--- src/rtl/pattern_serializer.sv ---
// Serial bit-pattern generator: sends a captured pattern MSB-first, repeat_cnt+1 times,
// with optional idle gaps between repetitions and a done pulse after the final bit.
module pattern_serializer #(
    parameter int   PAT_W    = 4,
    parameter int   CNT_W    = 4,
    parameter int   GAP      = 0,
    parameter logic IDLE_BIT = 1'b1
) (
    input  logic             clk,
    input  logic             reset,
    input  logic             start_valid,
    output logic             start_ready,
    input  logic [PAT_W-1:0] pattern,
    input  logic [CNT_W-1:0] repeat_cnt,
    output logic             x,
    output logic             x_valid,
    output logic             busy,
    output logic             done,
    output logic [1:0]       dbg_state
);

    // Start handshake: a request is taken at a rising edge when start_valid && start_ready.
    // start_ready is a pure function of state, so it never depends on start_valid.
    typedef enum logic [1:0] {
        S_IDLE  = 2'd0,
        S_SHIFT = 2'd1,
        S_GAP   = 2'd2
    } state_t;

    localparam int BIT_W = $clog2(PAT_W);
    localparam int GAP_W = (GAP > 1) ? $clog2(GAP) : 1;

    state_t             r_state, w_state_next;
    logic [PAT_W-1:0]   r_pat, w_pat_next;
    logic [PAT_W-1:0]   r_shift, w_shift_next;
    logic [BIT_W-1:0]   r_bit_cnt, w_bit_cnt_next;
    logic [CNT_W-1:0]   r_rep, w_rep_next;
    logic [GAP_W-1:0]   r_gap_cnt, w_gap_cnt_next;
    logic               r_x, w_x_next;
    logic               r_x_valid, w_x_valid_next;
    logic               r_busy, w_busy_next;
    logic               r_done, w_done_next;
    logic               w_last_bit;
    logic               w_gap_end;

    assign w_last_bit = (r_bit_cnt == BIT_W'(PAT_W - 1));
    assign w_gap_end  = (GAP > 0) && (int'(r_gap_cnt) == GAP - 1);

    // x holds the bit currently on the line; r_shift holds the bits still to follow.
    always_comb begin
        w_state_next   = r_state;
        w_pat_next     = r_pat;
        w_shift_next   = r_shift;
        w_bit_cnt_next = r_bit_cnt;
        w_rep_next     = r_rep;
        w_gap_cnt_next = r_gap_cnt;
        w_x_next       = IDLE_BIT;
        w_x_valid_next = 1'b0;
        w_busy_next    = 1'b0;
        w_done_next    = 1'b0;
        case (r_state)
            S_IDLE: begin
                if (start_valid) begin
                    w_state_next   = S_SHIFT;
                    w_pat_next     = pattern;
                    w_rep_next     = repeat_cnt;
                    w_x_next       = pattern[PAT_W-1];
                    w_shift_next   = {pattern[PAT_W-2:0], 1'b0};
                    w_bit_cnt_next = '0;
                    w_x_valid_next = 1'b1;
                    w_busy_next    = 1'b1;
                end
            end
            S_SHIFT: begin
                if (!w_last_bit) begin
                    w_x_next       = r_shift[PAT_W-1];
                    w_shift_next   = {r_shift[PAT_W-2:0], 1'b0};
                    w_bit_cnt_next = r_bit_cnt + BIT_W'(1);
                    w_x_valid_next = 1'b1;
                    w_busy_next    = 1'b1;
                end else if (r_rep != '0) begin
                    w_rep_next  = r_rep - CNT_W'(1);
                    w_busy_next = 1'b1;
                    if (GAP > 0) begin
                        w_state_next   = S_GAP;
                        w_gap_cnt_next = '0;
                    end else begin
                        w_x_next       = r_pat[PAT_W-1];
                        w_shift_next   = {r_pat[PAT_W-2:0], 1'b0};
                        w_bit_cnt_next = '0;
                        w_x_valid_next = 1'b1;
                    end
                end else begin
                    w_state_next = S_IDLE;
                    w_done_next  = 1'b1;
                end
            end
            S_GAP: begin
                w_busy_next = 1'b1;
                if (w_gap_end) begin
                    w_state_next   = S_SHIFT;
                    w_x_next       = r_pat[PAT_W-1];
                    w_shift_next   = {r_pat[PAT_W-2:0], 1'b0};
                    w_bit_cnt_next = '0;
                    w_x_valid_next = 1'b1;
                end else begin
                    w_gap_cnt_next = r_gap_cnt + GAP_W'(1);
                end
            end
            default: begin
                w_state_next = S_IDLE;
            end
        endcase
    end

    always_ff @(posedge clk) begin
        if (!reset) begin
            r_state   <= S_IDLE;
            r_pat     <= '0;
            r_shift   <= '0;
            r_bit_cnt <= '0;
            r_rep     <= '0;
            r_gap_cnt <= '0;
            r_x       <= IDLE_BIT;
            r_x_valid <= 1'b0;
            r_busy    <= 1'b0;
            r_done    <= 1'b0;
        end else begin
            r_state   <= w_state_next;
            r_pat     <= w_pat_next;
            r_shift   <= w_shift_next;
            r_bit_cnt <= w_bit_cnt_next;
            r_rep     <= w_rep_next;
            r_gap_cnt <= w_gap_cnt_next;
            r_x       <= w_x_next;
            r_x_valid <= w_x_valid_next;
            r_busy    <= w_busy_next;
            r_done    <= w_done_next;
        end
    end

    assign start_ready = (r_state == S_IDLE);
    assign x           = r_x;
    assign x_valid     = r_x_valid;
    assign busy        = r_busy;
    assign done        = r_done;
    assign dbg_state   = r_state;

endmodule

--- config.mk ---
export PLATFORM = ihp-sg13g2
export DESIGN_NAME = pattern_serializer
export DESIGN_NICKNAME = d
export VERILOG_FILES = /design/src/rtl/pattern_serializer.sv
export SDC_FILE = /design/constraint.sdc
export NUM_CORES = 1
export LEC_CHECK = 0
export CAP_MARGIN = 20
export CORE_AREA = 17 17 80 83
export DETAILED_ROUTE_END_ITERATION = 16
export DIE_AREA = 0 0 97 100
export DONT_BUFFER_PORTS = 1
export PLACE_DENSITY = 0.6
export SLEW_MARGIN = 20
export SYNTH_ARGS = -nofsm -noshare
export SYNTH_HDL_FRONTEND = slang
export SYNTH_SLANG_ARGS = --single-unit
--- constraint.sdc ---
create_clock -name clk -period 1.1 [get_ports clk]
set_input_delay 0.055 -clock clk [delete_from_list [all_inputs] [get_ports clk]]
set_output_delay 0.055 -clock clk [all_outputs]
set_load 0.02 [all_outputs]
After elaboration in Yosys (flattened, before gate mapping)
Cells that the tools add are included.

storage, ports and cells
  bits of input ports = 11
  register bits after elaboration = 20
  output and inout port bits = 7

operators by class
  reduce and logical (&&, ||, !) cells = 8
  add/subtract/negate cells = 2
  multiplexer cells = 26
  bitwise gates (word level) = 1
  equality and inequality tests = 8

operators with widths
  operator             count
  $mux 4               6
  $pmux 4 s2           2
  $mux 2               6
  $ne 2x2->1 const B   4
  $reduce_and 4->1     2
  $mux 1               7
  $pmux 2 s3           1
  $reduce_and 3->1     2
  $eq 2x2->1 const B   2
  $pmux 1 s2           2
  $pmux 2 s2           1
  $reduce_bool 4->1    1
  $sub 4x1->4 const B  1
  $ne 3x3->1 const B   1
  $pmux 1 s3           1
  $add 2x1->2 const B  1
  $eq 2x1->1 const B   1
  $logic_not 2->1      1
  $reduce_and 2->1     1
  $reduce_bool 2->1    1
  $not 1->1            1

Logic depth before layout (Yosys ltp)
Gate-level depths: netlist of the first run.

  depth in word-level cells = 4
  gate-level depth with buffers = 5
  mapped depth without buffers = 4

Least setup slack after synthesis of the first run
No wires, ideal clock.

  path kind = register -> register
  start point = register r_state[0] (netlist: dbg_state[0])
  end point = register r_rep[1]
  path buffers = 1
  clock period less this slack = 0.917 ns
  setup slack = 0.183 ns
  cell stages (with the launch flop) = 6
  required time = 0.973 ns
  arrival time = 0.790 ns
  cells stage by stage = dfrbpq_1 buf_8 nand3_1 o21ai_1 nand3_1 o21ai_1

between the ends
  longest elaborated chain between the ends = 3
  elaborated cells on any way between the ends = 8
  classes of those cells = eq/ne (4); mux (1); reduce/logical (3)

ends and longest elaborated chain
  element                                                    RTL line  RTL
  from (decl)                                                33        state_t r_state, w_state_next;
  from (signal assigned)                                     129       r_state <= w_state_next;
  $eq 2x1->1 or $logic_not 2->1 (tied branches)              61        case (r_state)
  $ne 2x2->1 (no line) or $reduce_bool 2->1 (tied branches)  -
  $reduce_and 4->1 (no line)                                 -
  to (signal assigned)                                       133       r_rep <= w_rep_next;
  to (decl)                                                  37        logic [CNT_W-1:0] r_rep, w_rep_next;

Several ways; a longest one is shown, not always the timed one.
A chain may end at the register's enable or synchronous reset.

Worst setup path after layout of the first run
  start point = register r_rep[1]
  end point = register r_shift[2]

between the ends
  longest elaborated chain between the ends = 3

ends and longest elaborated chain
  element                     RTL line  RTL
  $reduce_bool 4->1           81        end else if (r_rep != '0) begin
  $ne 3x3->1 (no line)        -
  $reduce_and 3->1 (no line)  -
  to (signal assigned)        131       r_shift <= w_shift_next;
  to (decl)                   35        logic [PAT_W-1:0] r_shift, w_shift_next;

No other way between the ends.

==> results.tsv, run 1 <==
metric	value	unit
status	complete, no violations	
GR Overflow Total	0	
Die Height	100	µm
nets	135	
Worst Path Required	1.17	ns
Max Clock Skew	0.00833	ns
wire per inst	23.0	µm
clk root buf	buf_2	
hold depth	2	
sequential-to-total area share from yosys stat	53.1	%
Layout Utilization	47.9	%
final setup TNS	0	ns
core region area	3770	µm²
Die Wd	97	µm
Num CTS Buffers	5	
final hold violation count	0	
Worst Setup End Kind	flip-flop	
Slew Limit Headroom	90.6	%
CTS tree	done	
unique cell type count in the Yosys netlist	23	
CP Max Fanout	5	
CTS H-Tree Depth	2	
DR vias	703	
Worst-Margin Slew	0.236	ns
period utilization	92.2	%
clock slew at reported path FFs	0.06	ns
most frequent cells in the layout	dfrbpq_1 (17), tiehi (17), a21oi_1 (11)	
clock buffer depth	2	
final WL	2.88	mm
Worst-Skew Late Latency	0.19	ns
FMAX	0.986	GHz
Inserted Diodes	0	
HPWL after detailed placement	2.11	mm
Pre-antenna DRT Iters	4	
multi-input logic area	648	µm²
total power	1.25	mW
Synth Instances	94	
RR Endpoint	r_shift[2]	
Peak VDD IR	5.11	mV
antenna violations before repair	0	
std cell rows	16	
Area Growth Syn to Fin	15.3	%
CTS resizes	0	
max-fanout violation count	0	
Reg2Reg Depth	4	
CTS Sinks	17	
PwrDens	694	nW/µm²
hold crit path type	in2reg	
Fill cells	232	
Slew Viols, Final	0	
Tmin final	1.01	ns
GRT Overall Usage	4.50	%
worst hold endpoint	r_shift[1]	
first-pass GRT wire length	4.49	mm
Pleak	128	nW
global placement routability congestion	0.462	
flop2flop setup slack	0.09	ns
initial DRC count	96	
Initial Util	41.6	%
final setup fails	0	
pin count of the biggest net entering global routing	9	
Syn. warnings	1	
I/O pin count	18	
Max-Cap Viols	0	
vias per inst	5.62	
hold wc startpoint	pattern[0]	
Port Buf Inserts	0	
num tapcells	0	
Placed Area	1680	µm²
remaining antenna violation count	0	
sequential cell area	833	µm²
number of global-route vias before repair	706	
proportion of layout cells with a drive suffix above 1	7.20	%
CP Launch Type	flip-flop	
die area	9700	µm²
post-synthesis cell area	1570	µm²
DRC violation count after routing	0	
Min Hold Slack	0.0214	ns
Seq cells post-synth	17	
Avg Cell Area, Syn	16.7	µm²
RR Startpoint	r_rep[1]	
Final Cell Area	1810	µm²
data arrival time at the worst-slack endpoint	1.08	ns
critical path class	reg2reg	
## cells by family after synthesis
family | after synthesis | share of synthesized area [%]
AOI/OAI and AO/OA | 27 | 17.9
buffers and inverters | 9 | 4.74
DFF | 17 | 53.1
muxes | 2 | 2.31
other | 2 | 0.925
and+or+nand+nor | 37 | 21.0
## repair_timing
action	in CTS	in global routing
endpoints found under the hold margin	8	0
endpoints found under the setup margin	0	2
hold buffers	3	0
setup buffers	0	2
## synth_stat cells
library cell | number | area share (%)
nor2b_2 | 1 | 0.81
nor3_1 | 4 | 2.3
inv_1 | 4 | 1.4
and3_1 | 1 | 0.81
o21ai_1 | 8 | 4.6
nand2b_1 | 3 | 1.7
tielo | 1 | 0.46
nor2_1 | 9 | 4.2
and2_1 | 5 | 2.9
dfrbpq_1 | 17 | 53
nand2_1 | 9 | 4.2
tiehi | 1 | 0.46
nor4_2 | 1 | 1.4
buf_1 | 4 | 1.8
a21o_2 | 1 | 0.92
nand3_1 | 3 | 1.7
a21oi_1 | 11 | 6.4
mux2_1 | 2 | 2.3
a22oi_1 | 1 | 0.69
or4_2 | 1 | 1.0
a221oi_1 | 4 | 3.7
buf_8 | 1 | 1.5
a21o_1 | 2 | 1.6
## state kept, by name (all words and copies together), names as in the netlist
name / flops
x: 1
r_bit_cnt: 2
busy: 1
r_rep: 4
r_pat: 4
dbg_state: 1
done: 1
r_shift: 3
## stage by stage
step / setup WS (ns) / std cells
floorplan: 0.183 / 110
global placement: 0.132 / 112
detailed placement: 0.0980 / 112
CTS: 0.0769 / 123
global route: -0.0105 / 125
finish: 0.0856 / 125
## worst max-delay path by stage
stage | cells past startpoint | endpoint | startpoint | slack, ns
final | 4 | r_shift[2] | r_rep[1] | 0.09
after global routing | 4 | r_shift[2] | r_rep[1] | -0.01
after CTS | 4 | r_shift[2] | r_rep[0] | 0.08
after detailed placement | 4 | r_shift[2] | r_rep[0] | 0.1
after global placement | 4 | r_shift[2] | r_rep[0] | 0.13
after floorplan | 5 | r_rep[1] | dbg_state[0] | 0.18
## report_power, final
group | internal [mW] | switching (mW)
clock | 0.0984 | 0.143
combinational | 0.0514 | 0.0662
sequential | 0.871 | 0.0248
total | 1.02 | 0.234
## layout make-up
type	count	area share, %
tie	18	7.22
clock inverter	3	0.903
inverter	4	1.20
sequential	17	46.0
clock buffer	5	2.51
multi-input combinational	66	35.8
timing repair buffer	12	6.32
## routing by layer
layer	wire length (µm)	GRT usage [%]	vias up
Metal5	0	0	-
Metal4	78	0	0
Metal3	1220	6.87	13
Metal2	1580	11.9	307
Metal1	-	-	383
## critical path, stage by stage (launching register included)
cell and delay [ns]:
dfrbpq_1 0.23, nor4_2 0.24, nor2_1 0.13, a221oi_1 0.20, a21oi_1 0.09
Power figures use the tool's default switching activity.
==> run 2, diff against run 1 <==
==> constraint.sdc (replaced) <==
create_clock -name clk -period 1.1 [get_ports clk]
set_input_delay 0.165 -clock clk [delete_from_list [all_inputs] [get_ports clk]]
set_output_delay 0.165 -clock clk [all_outputs]
set_load 0.02 [all_outputs]
==> run 2 against run 1 <==
First-iteration DRC count shrank 26%. Worst setup slack better by 0.0030 ns. Sequential power about the same. Final cell count shrank 2.4%. Final area fell by 2.7%. Utilization down 1.3 points. Wire length down 3.5%. Register-to-register slack about the same. Via count fell by 2.7%. Die area did not move. Critical path type unchanged. Critical endpoint unchanged.
==> results.tsv, run 2 (synthesis results as in run 1) <==
metric	value	unit	change
status	complete, no violations		unchanged
GR Overflow Total	0		unchanged
wire per inst	22.8	µm	was 23.0 µm
CP Max Fanout	5		unchanged
global placement routability congestion	0.462		unchanged
Slew Viols, Final	0		unchanged
die area	9700	µm²	unchanged
Max Clock Skew	0.00806	ns	was 0.00833 ns
biggest regs	r_pat: 4 flops, r_rep: 4 flops, r_shift: 3 flops		unchanged
clock buffer depth	2		unchanged
Area Growth Syn to Fin	12.1	%	was 15.3%
max-fanout violation count	0		unchanged
GRT Overall Usage	4.35	%	was 4.50%
FMAX	0.989	GHz	was 0.986 GHz
Initial Util	41.6	%	unchanged
CP delay by family, top	simple AND/OR/NAND/NOR gates		unchanged
final hold violation count	0		unchanged
PwrDens	708	nW/µm²	was 694 nW/µm²
hold_buf cts	0		was 3
remaining antenna violation count	0		unchanged
CTS Sinks	17		unchanged
pre-CTS setup slack	0.0980	ns	unchanged
most frequent cells in the layout	dfrbpq_1 (17), tiehi (17), a21oi_1 (11)		unchanged
Peak VDD IR	5.06	mV	was 5.11 mV
first-pass GRT wire length	4.34	mm	was 4.49 mm
Min Hold Slack	0.0514	ns	was 0.0214 ns
nets	132		was 135
Worst Path Required	1.16	ns	was 1.17 ns
hold crit path type	in2reg		unchanged
Port Buf Inserts	0		unchanged
CTS H-Tree Depth	2		unchanged
Worst Setup End Kind	flip-flop		unchanged
Bufs and invs on worst path	0		unchanged
critical path class	reg2reg		unchanged
Die Height	100	µm	unchanged
Inserted Diodes	0		unchanged
Max stage delay on crit path	0.24	ns	about the same
Slowest-stage cell, CP	nor4_2		unchanged
final setup fails	0		unchanged
final WL	2.78	mm	was 2.88 mm
initial DRC count	71		was 96
core region area	3770	µm²	unchanged
Fill cells	237		was 232
HPWL after detailed placement	2.11	mm	unchanged
multi-input logic area	648	µm²	unchanged
number of global-route vias before repair	689		was 706
setup ws final	0.0886	ns	was 0.0856 ns
Final Cell Area	1760	µm²	was 1810 µm²
fin cells	122		was 125
Pre-antenna DRT Iters	4		unchanged
DRC violation count after routing	0		unchanged
Pleak	130	nW	was 128 nW
Max-Cap Viols	0		unchanged
Layout Utilization	46.6	%	was 47.9%
clk root buf	buf_2		unchanged
proportion of layout cells with a drive suffix above 1	7.38	%	was 7.20%
placed cell count	112		unchanged
CP Launch Type	flip-flop		unchanged
Slew Limit Headroom	90.6	%	about the same
sequential cell area	833	µm²	unchanged
period utilization	91.9	%	was 92.2%
CTS tree	done		unchanged
I/O pin count	18		unchanged
pin count of the biggest net entering global routing	9		unchanged
clock slew at reported path FFs	0.06	ns	about the same
Die Wd	97	µm	unchanged
Worst-Skew Late Latency	0.19	ns	about the same
Num CTS Buffers	5		unchanged
antenna violations before repair	0		unchanged
vias per inst	5.61		was 5.62
Placed Area	1680	µm²	unchanged
Critical Path, Cell by Cell	nor4_2 > nor2_1 > a221oi_1 > a21oi_1		unchanged
num tapcells	0		unchanged
std cell rows	16		unchanged
DR vias	684		was 703
data arrival time at the worst-slack endpoint	1.08	ns	about the same
Tmin final	1.01	ns	about the same
Worst-Margin Slew	0.236	ns	about the same
## run 2: changes by cell type in the layout (fill, tap and decap cells not counted), sizes merged
cell,change
dlygate4sd3,-3
## run 2: cell type report
type                            count  share of cell area (%)
Clock inverter                      3                   0.928
Clock buffer                        5                    2.58
Tie cell                           18                    7.42
Sequential cell                    17                    47.3
Inverter                            4                    1.24
Timing Repair Buffer                9                    3.71
Multi-Input combinational cell     66                    36.8
## run 2: worst reg2reg max path, stage by stage (launching register included)
cell and delay [ns]:
dfrbpq_1 0.23, nor4_2 0.24, nor2_1 0.13, a221oi_1 0.20
a21oi_1 0.09
## run 2: per-stage QoR
| stage | setup TNS, ns | power, mW |
|---|---|---|
| after floorplan | 0 | 0.990 |
| after global placement | 0 | 1.01 |
| after detailed placement | 0 | 1.01 |
| after CTS | 0 | 1.25 |
| after global routing | -0.0105 | 1.30 |
| final | 0 | 1.25 |
## run 2: path summary, 6_finish.rpt
check,startpoint,endpoint,slack (ns),cells past startpoint
setup reg to reg,r_rep[1],r_shift[2],0.09,4
hold reg to reg,r_shift[3],r_shift[3],0.31,2
setup / recovery,r_rep[1],r_shift[2],0.09,4
hold / removal,reset,r_pat[1],0.05,1
## run 2: per-layer routing
metal   up-vias  routed length, µm  global-route usage (%)
Metal1      377                  -                       -
Metal2      297               1560                    11.6
Metal3       10               1170                    6.57
Metal4        0                 46                       0
Metal5        -                  0                       0
## run 2: timing repair
item                                    4_1_cts  5_1_grt
resized for setup                             0        0
endpoints found under the setup margin        0        2
setup buffers                                 0        2
## run 2: power breakdown
group	switching (mW)	internal [mW]
sequential	0.0250	0.871
combinational	0.0631	0.0457
clock	0.143	0.0985
==> run 3, diff against run 2 <==
Settings changed: CORE_AREA 17 17 80 83 to not set, CORE_MARGIN set to 17, CORE_UTILIZATION set to 30, DIE_AREA 0 0 97 100 to not set, PLACE_DENSITY 0.6 to 0.54.
==> run 3 against run 2 <==
Sequential power barely moved. Die area rose by 17%. Clock power rose by 32%. Largest power group unchanged. Critical path depth did not move. Final area rose by 3.4%. Clock skew fell by 0.0028 ns. Worst setup slack improved by 0.046 ns. Flip-flop and latch count did not move. Highest routed layer unchanged. Sequential share of layout area fell by 1.6 points. Wire length rose by 0.29%. Combinational power rose by 8%.
==> results.tsv, run 3 (synthesis results as in run 1) <==
metric	value	unit	change
hold crit path type	in2reg		unchanged
Inserted Diodes	0		unchanged
DRT Metal2 WL	1.50	mm	was 1.56 mm
number of global-route vias before repair	728		was 689
final setup fails	0		unchanged
final hold violation count	0		unchanged
Port Buf Inserts	0		unchanged
HPWL after detailed placement	2.12	mm	was 2.11 mm
Net Sw Frac	17.5	%	was 18.6%
Min Hold Slack	0.0658	ns	was 0.0514 ns
clk root buf	buf_4		was buf_2
worst hold endpoint	r_pat[2]		was r_pat[1]
Worst Path Required	0.94	ns	was 1.16 ns
CTS H-Tree Depth	2		unchanged
Die Wd	106	µm	was 97 µm
period utilization	87.7	%	was 91.9%
most frequent cells in the layout	dfrbpq_1 (17), tiehi (17), a21oi_1 (11)		unchanged
CP Launch Type	flip-flop		unchanged
Post-CTS Setup Inserts	0		unchanged
first-pass GRT wire length	4.41	mm	was 4.34 mm
CP Max Fanout	8		was 5
die area	11300	µm²	was 9700 µm²
vias per inst	5.83		was 5.61
biggest regs	r_pat: 4 flops, r_rep: 4 flops, r_shift: 3 flops		unchanged
GR Overflow Total	0		unchanged
Tmin final	0.965	ns	was 1.01 ns
Pleak	199	nW	was 130 nW
final WL	2.79	mm	was 2.78 mm
hold wc startpoint	reset		unchanged
remaining antenna violation count	0		unchanged
Worst Setup End Kind	output pin		was flip-flop
wire per inst	22.5	µm	was 22.8 µm
P_int	1.10	mW	was 1.01 mW
Pre-antenna DRT Iters	4		unchanged
Max-Cap Viols	0		unchanged
data arrival time at the worst-slack endpoint	0.80	ns	was 1.08 ns
Num CTS Buffers	5		unchanged
RSZ-0062 raised after global routing	false		
initial DRC count	67		was 71
Reg2Reg Depth	4		unchanged
Top Metal Used	Metal4		unchanged
CTS resizes	0		unchanged
final setup TNS	0	ns	unchanged
Die Height	106	µm	was 100 µm
CTS Sinks	17		unchanged
Peak VDD IR	3.91	mV	was 5.06 mV
Area Growth Syn to Fin	16.0	%	was 12.1%
clock share of power	23.9	%	was 19.4%
antenna violations before repair	0		unchanged
global placement routability congestion	0.449		was 0.462
status	complete, no violations		unchanged
FMAX	1.04	GHz	was 0.989 GHz
Slew Limit Headroom	90.7	%	was 90.6%
PwrDens	734	nW/µm²	was 708 nW/µm²
proportion of layout cells with a drive suffix above 1	8.87	%	was 7.38%
I/O pin count	18		unchanged
Metal3 WL	1.20	mm	was 1.17 mm
pin count of the biggest net entering global routing	9		unchanged
clock buffer depth	2		unchanged
Slew Viols, Final	0		unchanged
GRT Overall Usage	3.82	%	was 4.35%
combinational fraction of design power	8.9	%	was 8.7%
nets	134		was 132
core region area	4900	µm²	was 3770 µm²
RR Startpoint	r_rep[1]		unchanged
clock slew at reported path FFs	0.04	ns	was 0.06 ns
CTS tree	done		unchanged
std cell rows	18		was 16
DR vias	723		was 684
DRC violation count after routing	0		unchanged
critical path class	reg2out		was reg2reg
hold depth	1		unchanged
num tapcells	0		unchanged
Worst-Margin Slew	0.233	ns	was 0.236 ns
max-fanout violation count	0		unchanged
Sequential Power Share	67.2	%	was 71.9%
switching power	234	µW	was 231 µW
Max Clock Skew	0.00524	ns	was 0.00806 ns
Initial Util	32.0	%	was 41.6%
DR WL Metal4	84	µm	was 46 µm
RR Endpoint	r_shift[2]		unchanged
Worst-Skew Late Latency	0.18	ns	was 0.19 ns
flop2flop setup slack	0.14	ns	was 0.09 ns
hold_buf cts	0		unchanged
## run 3: layout make-up
| type | count | area [µm²] |
|---|---|---|
| Clock inverter | 3 | 16.3 |
| Inverter | 4 | 21.8 |
| Clock buffer | 5 | 72.6 |
| Timing Repair Buffer | 11 | 98.0 |
| Fill cell | 316 | 3080 |
| Tie cell | 18 | 131 |
| Multi-Input combinational cell | 66 | 648 |
| Sequential cell | 17 | 833 |
## run 3: power by group through the flow
stage                     sequential (mW)  clock [mW]  combinational (mW)
after floorplan                     0.901           0              0.0890
after global placement              0.906           0               0.110
after detailed placement            0.907           0               0.111
after CTS                           0.897       0.333               0.111
after global routing                0.900       0.358               0.133
final                               0.897       0.320               0.118
## run 3: through the flow
| step | setup slack [ns] | area (µm²) | utilization [%] | power (mW) | cells |
|---|---|---|---|---|---|
| floorplan | 0.183 | 1690 | - | 0.990 | 110 |
| finish | 0.135 | 1820 | 37.1 | 1.34 | 124 |
| CTS | 0.0783 | 1810 | 36.9 | 1.34 | 122 |
| global placement | 0.143 | 1720 | 35.0 | 1.02 | 114 |
| detailed placement | 0.0897 | 1720 | 35.0 | 1.02 | 114 |
| global route | 0.0444 | 1820 | 37.1 | 1.39 | 124 |
## run 3: how the worst max path moves through the flow
stage | from | depth (start not counted) | to | slack, ns
after floorplan | dbg_state[0] | 5 | r_rep[1] | 0.18
after global placement | r_rep[0] | 4 | r_shift[3] | 0.14
after detailed placement | r_rep[0] | 3 | r_bit_cnt[1] | 0.09
after CTS | r_rep[0] | 4 | r_shift[2] | 0.08
after global routing | r_rep[1] | 4 | r_shift[2] | 0.04
final | dbg_state[0] | 4 | start_ready | 0.14
## run 3: layer usage
layer | vias to the layer above | track usage, %
Metal5 | - | 0
Metal4 | 0 | 0
Metal3 | 20 | 5.98
Metal2 | 323 | 9.73
Metal1 | 380 | -
## run 3: critical path: stages, from the launching register on
cell and delay, ns:
dfrbpq_1 0.21, buf_8 0.10, buf_2 0.11, inv_1 0.07, buf_1 0.12
